--- config.mk ---
export PLATFORM = asap7
export DESIGN_NAME = mult_share_arbiter
export DESIGN_NICKNAME = d
export VERILOG_FILES = /design/src/rtl/mult_share_arbiter.sv
export SDC_FILE = /design/constraint.sdc
export NUM_CORES = 1
export LEC_CHECK = 0
export BUFFER_PORTS_ARGS = -buffer_cell BUFx2_ASAP7_75t_R
export CAP_MARGIN = 20
export CORE_MARGIN = 0.5
export CORE_UTILIZATION = 49
export CORNER = TC
export CTS_CLUSTER_DIAMETER = 40
export CTS_CLUSTER_SIZE = 40
export DETAILED_ROUTE_END_ITERATION = 10
export GPL_ROUTABILITY_DRIVEN = 0
export PLACE_DENSITY = 0.86
export SETUP_SLACK_MARGIN = 30.0
export SLEW_MARGIN = 10
export SYNTH_ARGS = -nofsm -noshare
export SYNTH_HDL_FRONTEND = slang
export SYNTH_SLANG_ARGS = --single-unit
--- constraint.sdc ---
# times in ps, capacitances in fF
create_clock -name clk -period 370 [get_ports clk]
set_input_delay 55.5 -clock clk [delete_from_list [all_inputs] [get_ports clk]]
set_output_delay 55.5 -clock clk [all_outputs]
set_load 3 [all_outputs]
--- src/rtl/mult_share_arbiter.sv ---
// Round-robin sharing of one iterative 32x32 multiplier among NUM_REQ requesters.
// Optional watchdog (resp_err, WDOG_CYCLES) is compiled in with `define MULT_ARB_WATCHDOG_EN.
module mult_share_arbiter #(
  parameter int NUM_REQ = 4,
  parameter int ID_W    = (NUM_REQ > 1) ? $clog2(NUM_REQ) : 1
`ifdef MULT_ARB_WATCHDOG_EN
  ,
  parameter int WDOG_CYCLES = 64
`endif
) (
  input  logic                    clk,
  input  logic                    reset,
  input  logic [NUM_REQ-1:0]      req_valid,
  input  logic [NUM_REQ*32-1:0]   req_a,
  input  logic [NUM_REQ*32-1:0]   req_b,
  output logic [NUM_REQ-1:0]      req_ready,
  output logic                    resp_valid,
  input  logic                    resp_ready,
  output logic [ID_W-1:0]         resp_id,
  output logic [63:0]             resp_product,
  output logic                    resp_err,
  output logic                    mult_start,
  output logic [31:0]             mult_a,
  output logic [31:0]             mult_b,
  input  logic                    mult_busy,
  input  logic [63:0]             mult_product
);

  localparam int unsigned LP_N = NUM_REQ;

  typedef enum logic [2:0] {
    S_IDLE,
    S_START,
    S_WAIT_BUSY,
    S_RUN,
    S_RESP
  } state_t;

  state_t              r_state;
  state_t              w_state_nxt;
  logic [ID_W-1:0]     r_ptr;
  logic [ID_W-1:0]     r_id;
  logic [ID_W-1:0]     w_gnt_idx;
  logic                w_found;
  logic [NUM_REQ-1:0]  w_onehot;
  logic                w_accept;
  logic                w_grant_ok;
  logic                w_timeout;
  logic [31:0]         r_mult_a;
  logic [31:0]         r_mult_b;
  logic [ID_W-1:0]     r_resp_id;
  logic [63:0]         r_resp_product;

  assign mult_a       = r_mult_a;
  assign mult_b       = r_mult_b;
  assign resp_id      = r_resp_id;
  assign resp_product = r_resp_product;
  assign w_accept     = |req_ready;

`ifdef MULT_ARB_WATCHDOG_EN
  localparam int unsigned LP_WD_W = $clog2(WDOG_CYCLES + 1);

  logic [LP_WD_W-1:0] r_wdog;
  logic               r_resp_err;

  assign w_timeout  = (r_wdog >= LP_WD_W'(WDOG_CYCLES - 1));
  // A timed-out multiplier may still be busy; never start it again until it idles.
  assign w_grant_ok = ~mult_busy;
  assign resp_err   = r_resp_err;

  always_ff @(posedge clk) begin
    if (reset) begin
      r_wdog <= '0;
    end else if (r_state == S_WAIT_BUSY || r_state == S_RUN) begin
      r_wdog <= r_wdog + 1'b1;
    end else begin
      r_wdog <= '0;
    end
  end
`else
  assign w_timeout  = 1'b0;
  assign w_grant_ok = 1'b1;
  assign resp_err   = 1'b0;
`endif

  // First asserted req_valid searching upward from the pointer, with wrap.
  always_comb begin
    int unsigned v_sum;
    w_found   = 1'b0;
    w_gnt_idx = '0;
    for (int unsigned k = 0; k < LP_N; k++) begin
      v_sum = 32'(r_ptr) + k;
      if (v_sum >= LP_N) v_sum = v_sum - LP_N;
      if (!w_found && req_valid[ID_W'(v_sum)]) begin
        w_found   = 1'b1;
        w_gnt_idx = ID_W'(v_sum);
      end
    end
    w_onehot = w_found ? (NUM_REQ'(1) << w_gnt_idx) : '0;
  end

  always_ff @(posedge clk) begin
    if (reset) r_state <= S_IDLE;
    else       r_state <= w_state_nxt;
  end

  always_comb begin
    w_state_nxt = r_state;
    case (r_state)
      S_IDLE:      if (w_accept) w_state_nxt = S_START;
      S_START:     w_state_nxt = S_WAIT_BUSY;
      S_WAIT_BUSY: begin
        if (w_timeout)      w_state_nxt = S_RESP;
        else if (mult_busy) w_state_nxt = S_RUN;
      end
      S_RUN:       if (!mult_busy || w_timeout) w_state_nxt = S_RESP;
      S_RESP:      if (resp_ready) w_state_nxt = S_IDLE;
      default:     w_state_nxt = S_IDLE;
    endcase
  end

  always_comb begin
    req_ready  = '0;
    mult_start = 1'b0;
    resp_valid = 1'b0;
    case (r_state)
      S_IDLE:  if (!reset && w_grant_ok) req_ready = w_onehot;
      S_START: mult_start = 1'b1;
      S_RESP:  resp_valid = 1'b1;
      default: ;
    endcase
  end

  always_ff @(posedge clk) begin
    if (reset) begin
      r_ptr          <= '0;
      r_id           <= '0;
      r_mult_a       <= '0;
      r_mult_b       <= '0;
      r_resp_id      <= '0;
      r_resp_product <= '0;
`ifdef MULT_ARB_WATCHDOG_EN
      r_resp_err     <= 1'b0;
`endif
    end else begin
      case (r_state)
        S_IDLE: begin
          if (w_accept) begin
            r_mult_a <= req_a[{w_gnt_idx, 5'd0} +: 32];
            r_mult_b <= req_b[{w_gnt_idx, 5'd0} +: 32];
            r_id     <= w_gnt_idx;
            r_ptr    <= (w_gnt_idx == ID_W'(LP_N - 1)) ? '0 : w_gnt_idx + 1'b1;
          end
        end
        S_WAIT_BUSY: begin
          if (w_timeout) begin
            r_resp_product <= '0;
            r_resp_id      <= r_id;
`ifdef MULT_ARB_WATCHDOG_EN
            r_resp_err     <= 1'b1;
`endif
          end
        end
        S_RUN: begin
          if (!mult_busy) begin
            r_resp_product <= mult_product;
            r_resp_id      <= r_id;
`ifdef MULT_ARB_WATCHDOG_EN
            r_resp_err     <= 1'b0;
`endif
          end else if (w_timeout) begin
            r_resp_product <= '0;
            r_resp_id      <= r_id;
`ifdef MULT_ARB_WATCHDOG_EN
            r_resp_err     <= 1'b1;
`endif
          end
        end
        default: ;
      endcase
    end
  end

endmodule
==> results of run 1 <==
-- registers in the layout (all words and copies together) (netlist names) --
register,count
r_ptr,2
resp_id,2
r_id,2
resp_product,64
mult_b,32
mult_a,32
r_state,3
-- cells in the mapped netlist --
| cell | number |
|---|---|
| INVx1 | 140 |
| OR2x2 | 2 |
| OA21x2 | 40 |
| AO22x1 | 1 |
| OR3x1 | 21 |
| XNOR2x2 | 1 |
| AO21x1 | 17 |
| AND4x1 | 3 |
| AO221x1 | 25 |
| BUFx4f | 1 |
| NOR3x1 | 1 |
| NOR2x1 | 40 |
| DFFHQNx1 | 137 |
| AO221x2 | 2 |
| AND3x2 | 2 |
| AOI221x1 | 2 |
| AND2x2 | 24 |
| AOI211x1 | 1 |
| INVx2 | 2 |
| AO32x1 | 19 |
| OR4x1 | 2 |
| AO22x2 | 1 |
| OA31x2 | 40 |
| BUFx2 | 107 |
| OAI21x1 | 2 |
| BUFx6f | 3 |
| AND3x1 | 15 |
| NAND2x1 | 69 |
| BUFx12f | 1 |
| TIELOx1 | 1 |
| OA211x2 | 312 |
| BUFx3 | 14 |
-- repair_timing --
item	in CTS	in global routing
endpoints found under the hold margin	29	27
pin swaps	5	3
resized for setup	16	3
hold buffers	29	27
endpoints found under the setup margin	4	9
gates cloned	1	0
setup buffers	13	3
-- how the worst max path moves through the flow --
stage                  from            to  slack, ps  cells past startpoint
6_report           r_ptr[1]  req_ready[1]         -4                      6
5_1_grt            r_ptr[1]  req_ready[0]        -14                      6
4_1_cts            r_ptr[1]  req_ready[0]         -6                      6
3_5_place_dp   req_valid[0]     mult_a[9]         50                      7
3_3_place_gp   req_valid[3]    mult_b[14]         51                      7
2_1_floorplan      r_ptr[1]  req_ready[1]         69                      6
-- cell families after synthesis --
kind of cell | synth area share (%)
AND/OR/NAND/NOR | 12.2
other | 0.0336
flip-flops | 30.7
buffers and inverters | 12.4
XOR/XNOR | 0.123
AO/OA/AOI/OAI | 44.6
-- cell usage in the layout (no fill, tap or decap), types with 2 or more instances in the layout --
| master | netlist | routed |
|---|---|---|
| OR2x2 | 2 | 2 |
| OR3x1 | 21 | 21 |
| AO221x1 | 25 | 25 |
| INVx3 | 0 | 3 |
| INVx8 | 0 | 2 |
| OA211x2 | 312 | 312 |
| INVx1 | 140 | 139 |
| AOI221x1 | 2 | 2 |
| OAI21x1 | 2 | 2 |
| AO32x1 | 19 | 19 |
| INVx2 | 2 | 3 |
| BUFx3 | 14 | 27 |
| NOR2x1 | 40 | 40 |
| AND4x1 | 3 | 2 |
| AO221x2 | 2 | 2 |
| AND3x4 | 0 | 2 |
| OA21x2 | 40 | 40 |
| CKINVDCx5p33 | 0 | 4 |
| NAND2x1 | 69 | 69 |
| AND2x4 | 0 | 3 |
| BUFx6f | 3 | 17 |
| AND2x2 | 24 | 21 |
| CKINVDCx6p67 | 0 | 3 |
| OR4x1 | 2 | 2 |
| BUFx10 | 0 | 16 |
| OA31x2 | 40 | 40 |
| AO21x1 | 17 | 17 |
| BUFx2 | 107 | 515 |
| AND3x1 | 15 | 15 |
| DFFHQNx1 | 137 | 137 |
-- critical path, delay by kind of cell (launching register included) --
family | cells | cell delay (ps)
buf+inv | 1 | 17
flops | 1 | 72
compound gates | 1 | 38
simple gates | 4 | 106
-- final cells by class --
cell class	count	area share, %
Sequential cell	137	22.9
Tap cell	120	2.00
Timing Repair Buffer	562	24.7
Multi-Input combinational cell	642	42.6
Clock buffer	18	2.18
Tie cell	1	0.0250
Inverter	142	3.58
Clock inverter	14	2.01
-- per-layer routing --
layer / routed length [um] / vias up / GRT usage [%]
M5: 230 / 2 / 5.51
M1: - / 4756 / -
M2: 1250 / 6517 / 32.3
M3: 1850 / 1183 / 28.9
M4: 614 / 274 / 6.99
M6: 0 / 2 / 0
M7: 4 / - / 0.171
-- report_power, final --
| group | internal [uW] | switching [uW] | total, uW |
|---|---|---|---|
| clock network | 245 | 229 | 474 |
| registers | 531 | 31.0 | 562 |
| logic | 379 | 367 | 747 |
| total | 1150 | 628 | 1780 |
-- through the flow --
stage	worst slack [ps]	util (%)
CTS	-5.62	65.6
global placement	51.2	61.3
detailed placement	49.7	61.3
finish	-4.39	66.6
floorplan	69.3	-
global route	-13.7	66.6
==> impl_metrics.py, run 1 <==
metrics = {
    "min_path": {
        "worstHoldStart": "mult_product[36]",
        "hold_path_end": "resp_product[36]",
        "hold_path.class": "input pin to flip-flop",
        "hold_depth": 2,
    },
    "drt": {
        "first_iter_violations": 471,
        "vias_per_cell": 7.78,
        "ant_nets": 0,
        "wl_um": 3950,
        "wl_per_cell_um": 2.41,
        "post-route-drc-count": 0,
        "num_vias": 12700,
        "drtPass1Iterations": 4,
    },
    "critical_path": {
        "cp-end-kind": "output pin",
        "cp_slowest_stage_delay_ps": 72,
        "cp.required_ps": 315,
        "cp_max_fo": 5,
        "reg2regPathDepth": 7,
        "critical_path_class": "flip-flop to output pin",
        "slowest_stage": "DFFHQNx1",
        "reg2reg_slack_ps": 42,
        "crit_chain": "AND3x1 > AO221x2 > OR3x1 > AND2x4 > AND2x4 > BUFx6f",
        "cp-start-kind": "flip-flop",
        "crit_arrival_ps": 319,
        "reg2reg_to": "mult_a[15]",
        "r2r-start": "r_ptr[1]",
        "cpMostUsedCell": "AND2x4",
    },
    "placement": {
        "post_dp_cell_area_um2": 161,
        "hpwlAfterDp_um": 2750,
        "placed_cells": 1531,
        "portBuffers": 463,
    },
    "status": {
        "violations": "setup timing",
        "status": "finished, violations left",
    },
    "synthesis": {
        "yosysTopAreaCell": "DFFHQNx1",
        "synth_area_um2": 130,
        "synth.net_count": 1376,
        "yosysTopAreaCellShare_pct": 30.7,
        "ys_seq_elements": 137,
        "ys_types": 32,
        "synthCells": 1048,
        "yosysWarnings": 1,
        "yosysSeqAreaShare_pct": 30.7,
        "syn_area_per_cell_um2": 0.124,
        "synthTopCellsByArea": "DFFHQNx1, OA211x2, OA31x2",
    },
    "finish": {
        "fillers": 1265,
        "fin_nets": 1831,
        "fin_area_um2": 175,
        "drive_above_1_share_pct": 67.5,
        "multi_input_area_um2": 74.5,
        "area_growth_syn_to_layout_pct": 34.3,
        "n_antenna_cell": 0,
        "register_area_um2": 39.9,
        "finalNonFillerCells": 1636,
    },
    "timing": {
        "finalClockSkew_ps": 5.29,
        "finalSetupTns_ps": -8.35,
        "worstMarginPinSlew_ps": 173,
        "rsz0062_at_grt": "yes",
        "fin_crit_ps": 374,
        "fmax_mhz": 2670,
        "slew_headroom_pct": 45.9,
        "whs_ps": 3.56,
        "setup_viol": 2,
        "drv_slew": 0,
        "period_share_pct": 101,
        "setup_ws_ps": -4.39,
        "finalHoldViolations": 0,
    },
    "die": {
        "placementRows": 60,
        "die_w_um": 17.3,
        "initial_core_util_pct": 49.6,
        "core_um2": 262,
        "io_pins": 465,
        "dieArea_um2": 299,
        "die_h_um": 17.3,
    },
    "clocking": {
        "insertion_delay_ps": 84,
        "numCtsBuffers": 17,
        "clock_path_buffers": 2,
        "path_clk_slew_ps": 18,
        "htree_levels": 4,
        "clock_sinks": 137,
        "root_buffer": "BUFx4",
        "cts_tree": "done",
    },
    "grt": {
        "grtUsageTotal_pct": 15.0,
        "first_global_vias": 11600,
        "grt_max_degree": 118,
        "grt_pass1_wl_um": 5840,
        "grt_overflow": 0,
    },
    "power_and_ir_drop": {
        "power_leakage_uw": 0.164,
        "finalPower_uw": 1780,
        "power_density_nw_per_um2": 10200,
        "ir_worst_vdd_v": 0.00505,
    },
    "run": {
        "max_cap_violations": 0,
    },
}
(Power assumes the default switching activity.)
==> run 2, diff against run 1 <==
--- a/config.mk
+++ b/config.mk
@@ -8,13 +8,14 @@
 export BUFFER_PORTS_ARGS = -buffer_cell BUFx2_ASAP7_75t_R
 export CAP_MARGIN = 20
 export CORE_MARGIN = 0.5
-export CORE_UTILIZATION = 49
+export CORE_UTILIZATION = 50
 export CORNER = TC
+export CTS_BUF_LIST = BUFx4_ASAP7_75t_R BUFx8_ASAP7_75t_R
 export CTS_CLUSTER_DIAMETER = 40
 export CTS_CLUSTER_SIZE = 40
 export DETAILED_ROUTE_END_ITERATION = 10
 export GPL_ROUTABILITY_DRIVEN = 0
-export PLACE_DENSITY = 0.86
+export PLACE_DENSITY = 0.88
 export SETUP_SLACK_MARGIN = 30.0
 export SLEW_MARGIN = 10
 export SYNTH_ARGS = -nofsm -noshare
==> run 2 against run 1 <==
The run now ends clean. Sequential cell count unchanged. Hold slack better by 1.9 ps. Clock-buffer cell count down 1. First-iteration DRC count down 13%. Sequential power about the same. Core utilization up 0.29 points. Non-clock buffer count down 43. Critical path depth unchanged. Wire length down 2.5%. Largest power group unchanged.
==> impl_metrics.py, run 2 (synthesis results as in run 1) <==
metrics = {
    "clocking": {
        "numCtsBuffers": 17,
        "path_clk_slew_ps": 20,
        "cts_tree": "done",
        "clock_sinks": 137,
        "insertion_delay_ps": 79,
        "htree_levels": 4,
        "clock_path_buffers": 2,
        "root_buffer": "BUFx4",
    },
    "critical_path": {
        "cpMostUsedCell": "AND3x1",
        "cp_slowest_stage_delay_ps": 68,
        "crit_chain": "AND3x1 > AO221x2 > OR3x1 > BUFx6f > AND3x1 > BUFx3",
        "reg2regPathDepth": 7,
        "crit_end": "req_ready[0]",
        "critical_path_buf_inv_count": 2,
        "path_depth": 6,
        "cp.required_ps": 315,
        "startpoint": "r_ptr[1]",
        "slowest_stage": "DFFHQNx1",
        "cp-end-kind": "output pin",
        "cp-start-kind": "flip-flop",
        "reg2reg_to": "mult_a[26]",
        "crit_arrival_ps": 310,
        "reg2reg_slack_ps": 12,
        "cp_max_fo": 5,
        "r2r-start": "r_ptr[1]",
        "path_delay_family": "simple AND/OR/NAND/NOR gates",
        "critical_path_class": "flip-flop to output pin",
    },
    "timing": {
        "slew_headroom_pct": 11.4,
        "finalHoldViolations": 0,
        "drv_slew": 0,
        "worstMarginPinSlew_ps": 284,
        "setup_ws_ps": 4.05,
        "setup_viol": 0,
        "fmax_mhz": 2730,
        "fin_crit_ps": 366,
        "whs_ps": 5.48,
        "rsz0062_at_grt": "yes",
        "finalClockSkew_ps": 5.07,
        "period_share_pct": 98.9,
    },
    "drt": {
        "wl_m4_um": 615,
        "wl_um": 3850,
        "ant_nets": 0,
        "wl_per_cell_um": 2.42,
        "num_vias": 12600,
        "m2_length_um": 1250,
        "wl_m3_um": 1750,
        "drtPass1Iterations": 4,
        "first_iter_violations": 409,
        "post-route-drc-count": 0,
        "vias_per_cell": 7.90,
    },
    "placement": {
        "portBuffers": 463,
        "hpwlAfterDp_um": 2710,
        "place_ws_ps": 47.1,
        "post_dp_cell_area_um2": 162,
    },
    "finish": {
        "fin_nets": 1788,
        "final_util_pct": 66.9,
        "area_growth_syn_to_layout_pct": 31.3,
        "n_antenna_cell": 0,
        "final_cell_mix": "BUFx2, OA211x2, INVx1",
        "fin_area_um2": 171,
        "layout_commonest_cell": "BUFx2",
        "largest_reg_flops": 64,
        "drive_above_1_share_pct": 66.5,
        "fillers": 1267,
    },
    "min_path": {
        "hold_path.class": "input pin to flip-flop",
    },
    "die": {
        "io_pins": 465,
        "die_h_um": 17.1,
        "placementRows": 59,
        "initial_core_util_pct": 50.9,
        "core_um2": 255,
        "dieArea_um2": 293,
        "die_w_um": 17.1,
    },
    "power_and_ir_drop": {
        "power_density_nw_per_um2": 10000,
        "ir_worst_vdd_v": 0.00384,
        "finalPower_uw": 1710,
        "power_leakage_uw": 0.161,
    },
    "grt": {
        "grt_pass1_wl_um": 5810,
        "first_global_vias": 11800,
        "grt_overflow": 0,
        "grtUsageTotal_pct": 15.0,
        "grt_max_degree": 131,
    },
    "status": {
        "status": "completed",
    },
    "run": {
        "max_cap_violations": 0,
    },
}
==> run 2: where the power goes <==
part | switching, uW | total (uW) | leakage [uW] | internal (uW)
Combinational | 365 | 754 | 0.125 | 390
Sequential | 30.1 | 559 | 0.0304 | 529
Clock | 218 | 399 | 0.00633 | 181
Total | 613 | 1710 | 0.161 | 1100
==> run 2: layer usage <==
layer,part of all wire (%),GRT usage (%),vias to the layer above
M1,-,-,4671
M2,33,32.7,6415
M3,45,28.3,1203
M4,16,7.52,280
M5,6.1,5.74,0
M6,0,0,0
M7,0,0,-
==> run 2: area by class of cell <==
type	instances	area, um^2	share of cell area [%]
well taps	118	3.44	2.01
tie cells	1	0.0437	0.0256
flip-flops and latches	137	39.9	23.4
multi-input cells	642	74.3	43.5
inverters	142	6.25	3.66
repair buffers	519	40.9	24.0
clock inverters	15	3.00	1.76
clock buffers	17	2.90	1.70
==> run 2: how the worst min path moves through the flow <==
stage,from,endpoint,cells past startpoint
floorplan,reset,r_state[2],1
global placement,mult_b[21],mult_b[21],2
detailed placement,mult_b[20],mult_b[20],2
CTS,mult_product[15],resp_product[15],2
global route,mult_product[3],resp_product[3],2
finish,mult_product[8],resp_product[8],2
==> run 2: through the flow <==
stage	setup TNS, ps	std cells
3_5_place_dp	0	1529
4_1_cts	0	1576
2_1_floorplan	0	1048
5_1_grt	-16.6	1591
3_3_place_gp	0	1529
6_report	0	1591
==> run 2: worst register-to-register path, delay by kind of cell (launching register included) <==
family                 cells  stage delay, ps
AOI/OAI and AO/OA          3             196
buffers and inverters      3              74
DFF                        1              68
and+or+nand+nor            1              12
==> run 2: what timing repair did <==
action,in CTS,in global routing
gates cloned,1,1
gates resized for setup,11,3
hold endpoints to repair,1,12
hold buffers,1,12
setup buffers,13,2
setup endpoints to repair,4,45
pin swaps,4,15
==> run 3, diff against run 2 <==
--- a/config.mk
+++ b/config.mk
@@ -5,17 +5,17 @@
 export SDC_FILE = /design/constraint.sdc
 export NUM_CORES = 1
 export LEC_CHECK = 0
-export BUFFER_PORTS_ARGS = -buffer_cell BUFx2_ASAP7_75t_R
 export CAP_MARGIN = 20
-export CORE_MARGIN = 0.5
-export CORE_UTILIZATION = 50
+export CORE_AREA = 0.5 0.5 15.7 15.9
 export CORNER = TC
 export CTS_BUF_LIST = BUFx4_ASAP7_75t_R BUFx8_ASAP7_75t_R
 export CTS_CLUSTER_DIAMETER = 40
 export CTS_CLUSTER_SIZE = 40
 export DETAILED_ROUTE_END_ITERATION = 10
+export DIE_AREA = 0 0 16.2 16.4
+export DONT_BUFFER_PORTS = 1
 export GPL_ROUTABILITY_DRIVEN = 0
-export PLACE_DENSITY = 0.88
+export PLACE_DENSITY = 0.75
 export SETUP_SLACK_MARGIN = 30.0
 export SLEW_MARGIN = 10
 export SYNTH_ARGS = -nofsm -noshare
==> run 3 against run 2 <==
The flow now finishes with violations (setup timing). Critical path depth grew 2. Setup slack got worse by 19 ps. Power down 5.7%. Sequential cell count is the same. Global-route usage increased by 0.35 points. Critical path type is now flip-flop to flip-flop.
==> impl_metrics.py, run 3 (synthesis results as in run 1) <==
metrics = {
    "status": {
        "status": "finished, violations left",
        "violations": "setup timing",
    },
    "placement": {
        "portBuffers": 0,
        "placed_cells": 1062,
        "hpwlAfterDp_um": 2330,
        "post_dp_cell_area_um2": 127,
    },
    "critical_path": {
        "r2r-start": "r_ptr[1]",
        "crit_chain": "BUFx3 > INVx3 > BUFx3 > NAND2x1 > BUFx8 > OA211x2 > OA211x2 > OA31x2",
        "startpoint": "r_ptr[1]",
        "cp-end-kind": "flip-flop",
        "critical_path_class": "flip-flop to flip-flop",
        "cp-start-kind": "flip-flop",
        "path_delay_family": "compound AO/OA/AOI/OAI gates",
        "critical_path_buf_inv_count": 4,
        "cp_slowest_stage_delay_ps": 75,
        "cp.required_ps": 441,
        "cp_max_fo": 96,
        "crit_arrival_ps": 455,
        "slowest_stage": "OA211x2",
    },
    "min_path": {
        "worstHoldStart": "req_a[86]",
        "hold_path.class": "input pin to flip-flop",
    },
    "die": {
        "placementRows": 56,
        "die_w_um": 16.2,
        "initial_core_util_pct": 56.9,
        "core_um2": 229,
        "die_h_um": 16.4,
        "io_pins": 465,
        "dieArea_um2": 266,
    },
    "finish": {
        "area_growth_syn_to_layout_pct": 9.56,
        "fin_nets": 1411,
        "n_antenna_cell": 0,
        "layout_commonest_cell": "OA211x2",
        "fin_area_um2": 142,
        "finalNonFillerCells": 1208,
        "fillers": 1102,
        "final_cell_mix": "OA211x2, INVx1, DFFHQNx1",
        "drive_above_1_share_pct": 55.4,
        "largest_reg_flops": 64,
    },
    "timing": {
        "slew_headroom_pct": 25.9,
        "drv_slew": 0,
        "fmax_mhz": 2600,
        "worstMarginPinSlew_ps": 237,
        "setup_ws_ps": -14.7,
        "whs_ps": 4.41,
        "finalHoldViolations": 0,
        "finalSetupTns_ps": -186,
        "period_share_pct": 104,
        "setup_viol": 18,
        "fin_crit_ps": 385,
        "rsz0062_at_grt": "yes",
        "finalClockSkew_ps": 6.15,
    },
    "clocking": {
        "insertion_delay_ps": 80,
        "clock_sinks": 137,
        "htree_levels": 4,
        "clock_path_buffers": 2,
        "root_buffer": "BUFx4",
        "numCtsBuffers": 17,
        "cts_tree": "done",
        "path_clk_slew_ps": 20,
    },
    "grt": {
        "grtUsageTotal_pct": 15.4,
        "first_global_vias": 9606,
        "grt.m3_usage_pct": 26.6,
        "use_m4_pct": 9.23,
        "gr-max-usage-layer": "M2",
        "m2_usage_pct": 34.0,
        "grt_pass1_wl_um": 5180,
        "grt_max_degree": 131,
        "grt_overflow": 0,
    },
    "power_and_ir_drop": {
        "ir_worst_vdd_v": 0.00328,
        "power_leakage_uw": 0.128,
        "power_density_nw_per_um2": 11300,
    },
    "run": {
        "max_cap_violations": 0,
    },
    "drt": {
        "drtPass1Iterations": 5,
        "wl_um": 3620,
        "wl_m4_um": 621,
        "m2_length_um": 1170,
        "first_iter_violations": 347,
        "num_vias": 10900,
        "post-route-drc-count": 0,
        "wl_per_cell_um": 2.99,
        "ant_nets": 0,
        "vias_per_cell": 9.00,
        "wl_m3_um": 1540,
    },
}
==> run 3: changes by cell type in the layout (fill, tap and decap cells not counted), sizes merged <==
cell	previous run	this run
BUF	536	157
OR2	2	3
OA21	40	41
INV	151	152
CKINVDC	6	5
==> run 3: repair_timing <==
| action | CTS | global route |
|---|---|---|
| gates cloned | 3 | 0 |
| pin swaps | 5 | 13 |
| setup endpoints to repair | 4 | 37 |
| setup buffers | 20 | 9 |
| resized for setup | 13 | 13 |
| hold buffers | 71 | 11 |
| endpoints found under the hold margin | 70 | 10 |
==> run 3: per-stage QoR <==
stage	worst slack (ps)	util [%]	power, uW
global route	4.71	62.3	1660
finish	-14.7	62.3	1620
detailed placement	51.8	55.4	1160
floorplan	69.3	-	1140
CTS	12.0	61.4	1600
global placement	57.1	55.4	1160
==> run 3: cell type report <==
cell class,count,area (um^2),share of cell area (%)
clock inverter,15,2.90,2.04
clock buffer,17,2.90,2.04
sequential,137,39.9,28.0
tap,112,3.27,2.29
tie,1,0.0437,0.0307
multi-input combinational,644,75.0,52.6
timing repair buffer,140,12.2,8.54
inverter,142,6.27,4.40
==> run 3: per-layer routing <==
metal	part of all wire, %	vias up
M6	0	0
M4	17	290
M5	7.9	2
M1	-	3919
M3	43	1110
M7	0	-
M2	32	5556
==> run 3: worst paths after layout <==
kind | to | slack, ps | depth (start not counted)
setup / recovery | mult_a[27] | -15 | 8
hold reg to reg | r_id[0] | 63 | 2
hold / removal | mult_a[22] | 4 | 2
setup reg to reg | mult_a[27] | -15 | 8
==> run 3: power breakdown <==
part	total [uW]	leakage, uW	switching, uW	internal [uW]
logic	656	0.0916	346	310
clock network	401	0.00633	220	181
registers	559	0.0304	30.1	529
==> run 3: worst reg2reg max path: stages, from the launching register on <==
cell and delay [ps]:
DFFHQNx1 63, BUFx3 27, INVx3 10, BUFx3 18, NAND2x1 14, BUFx8 38
OA211x2 146, OA211x2 34, OA31x2 24
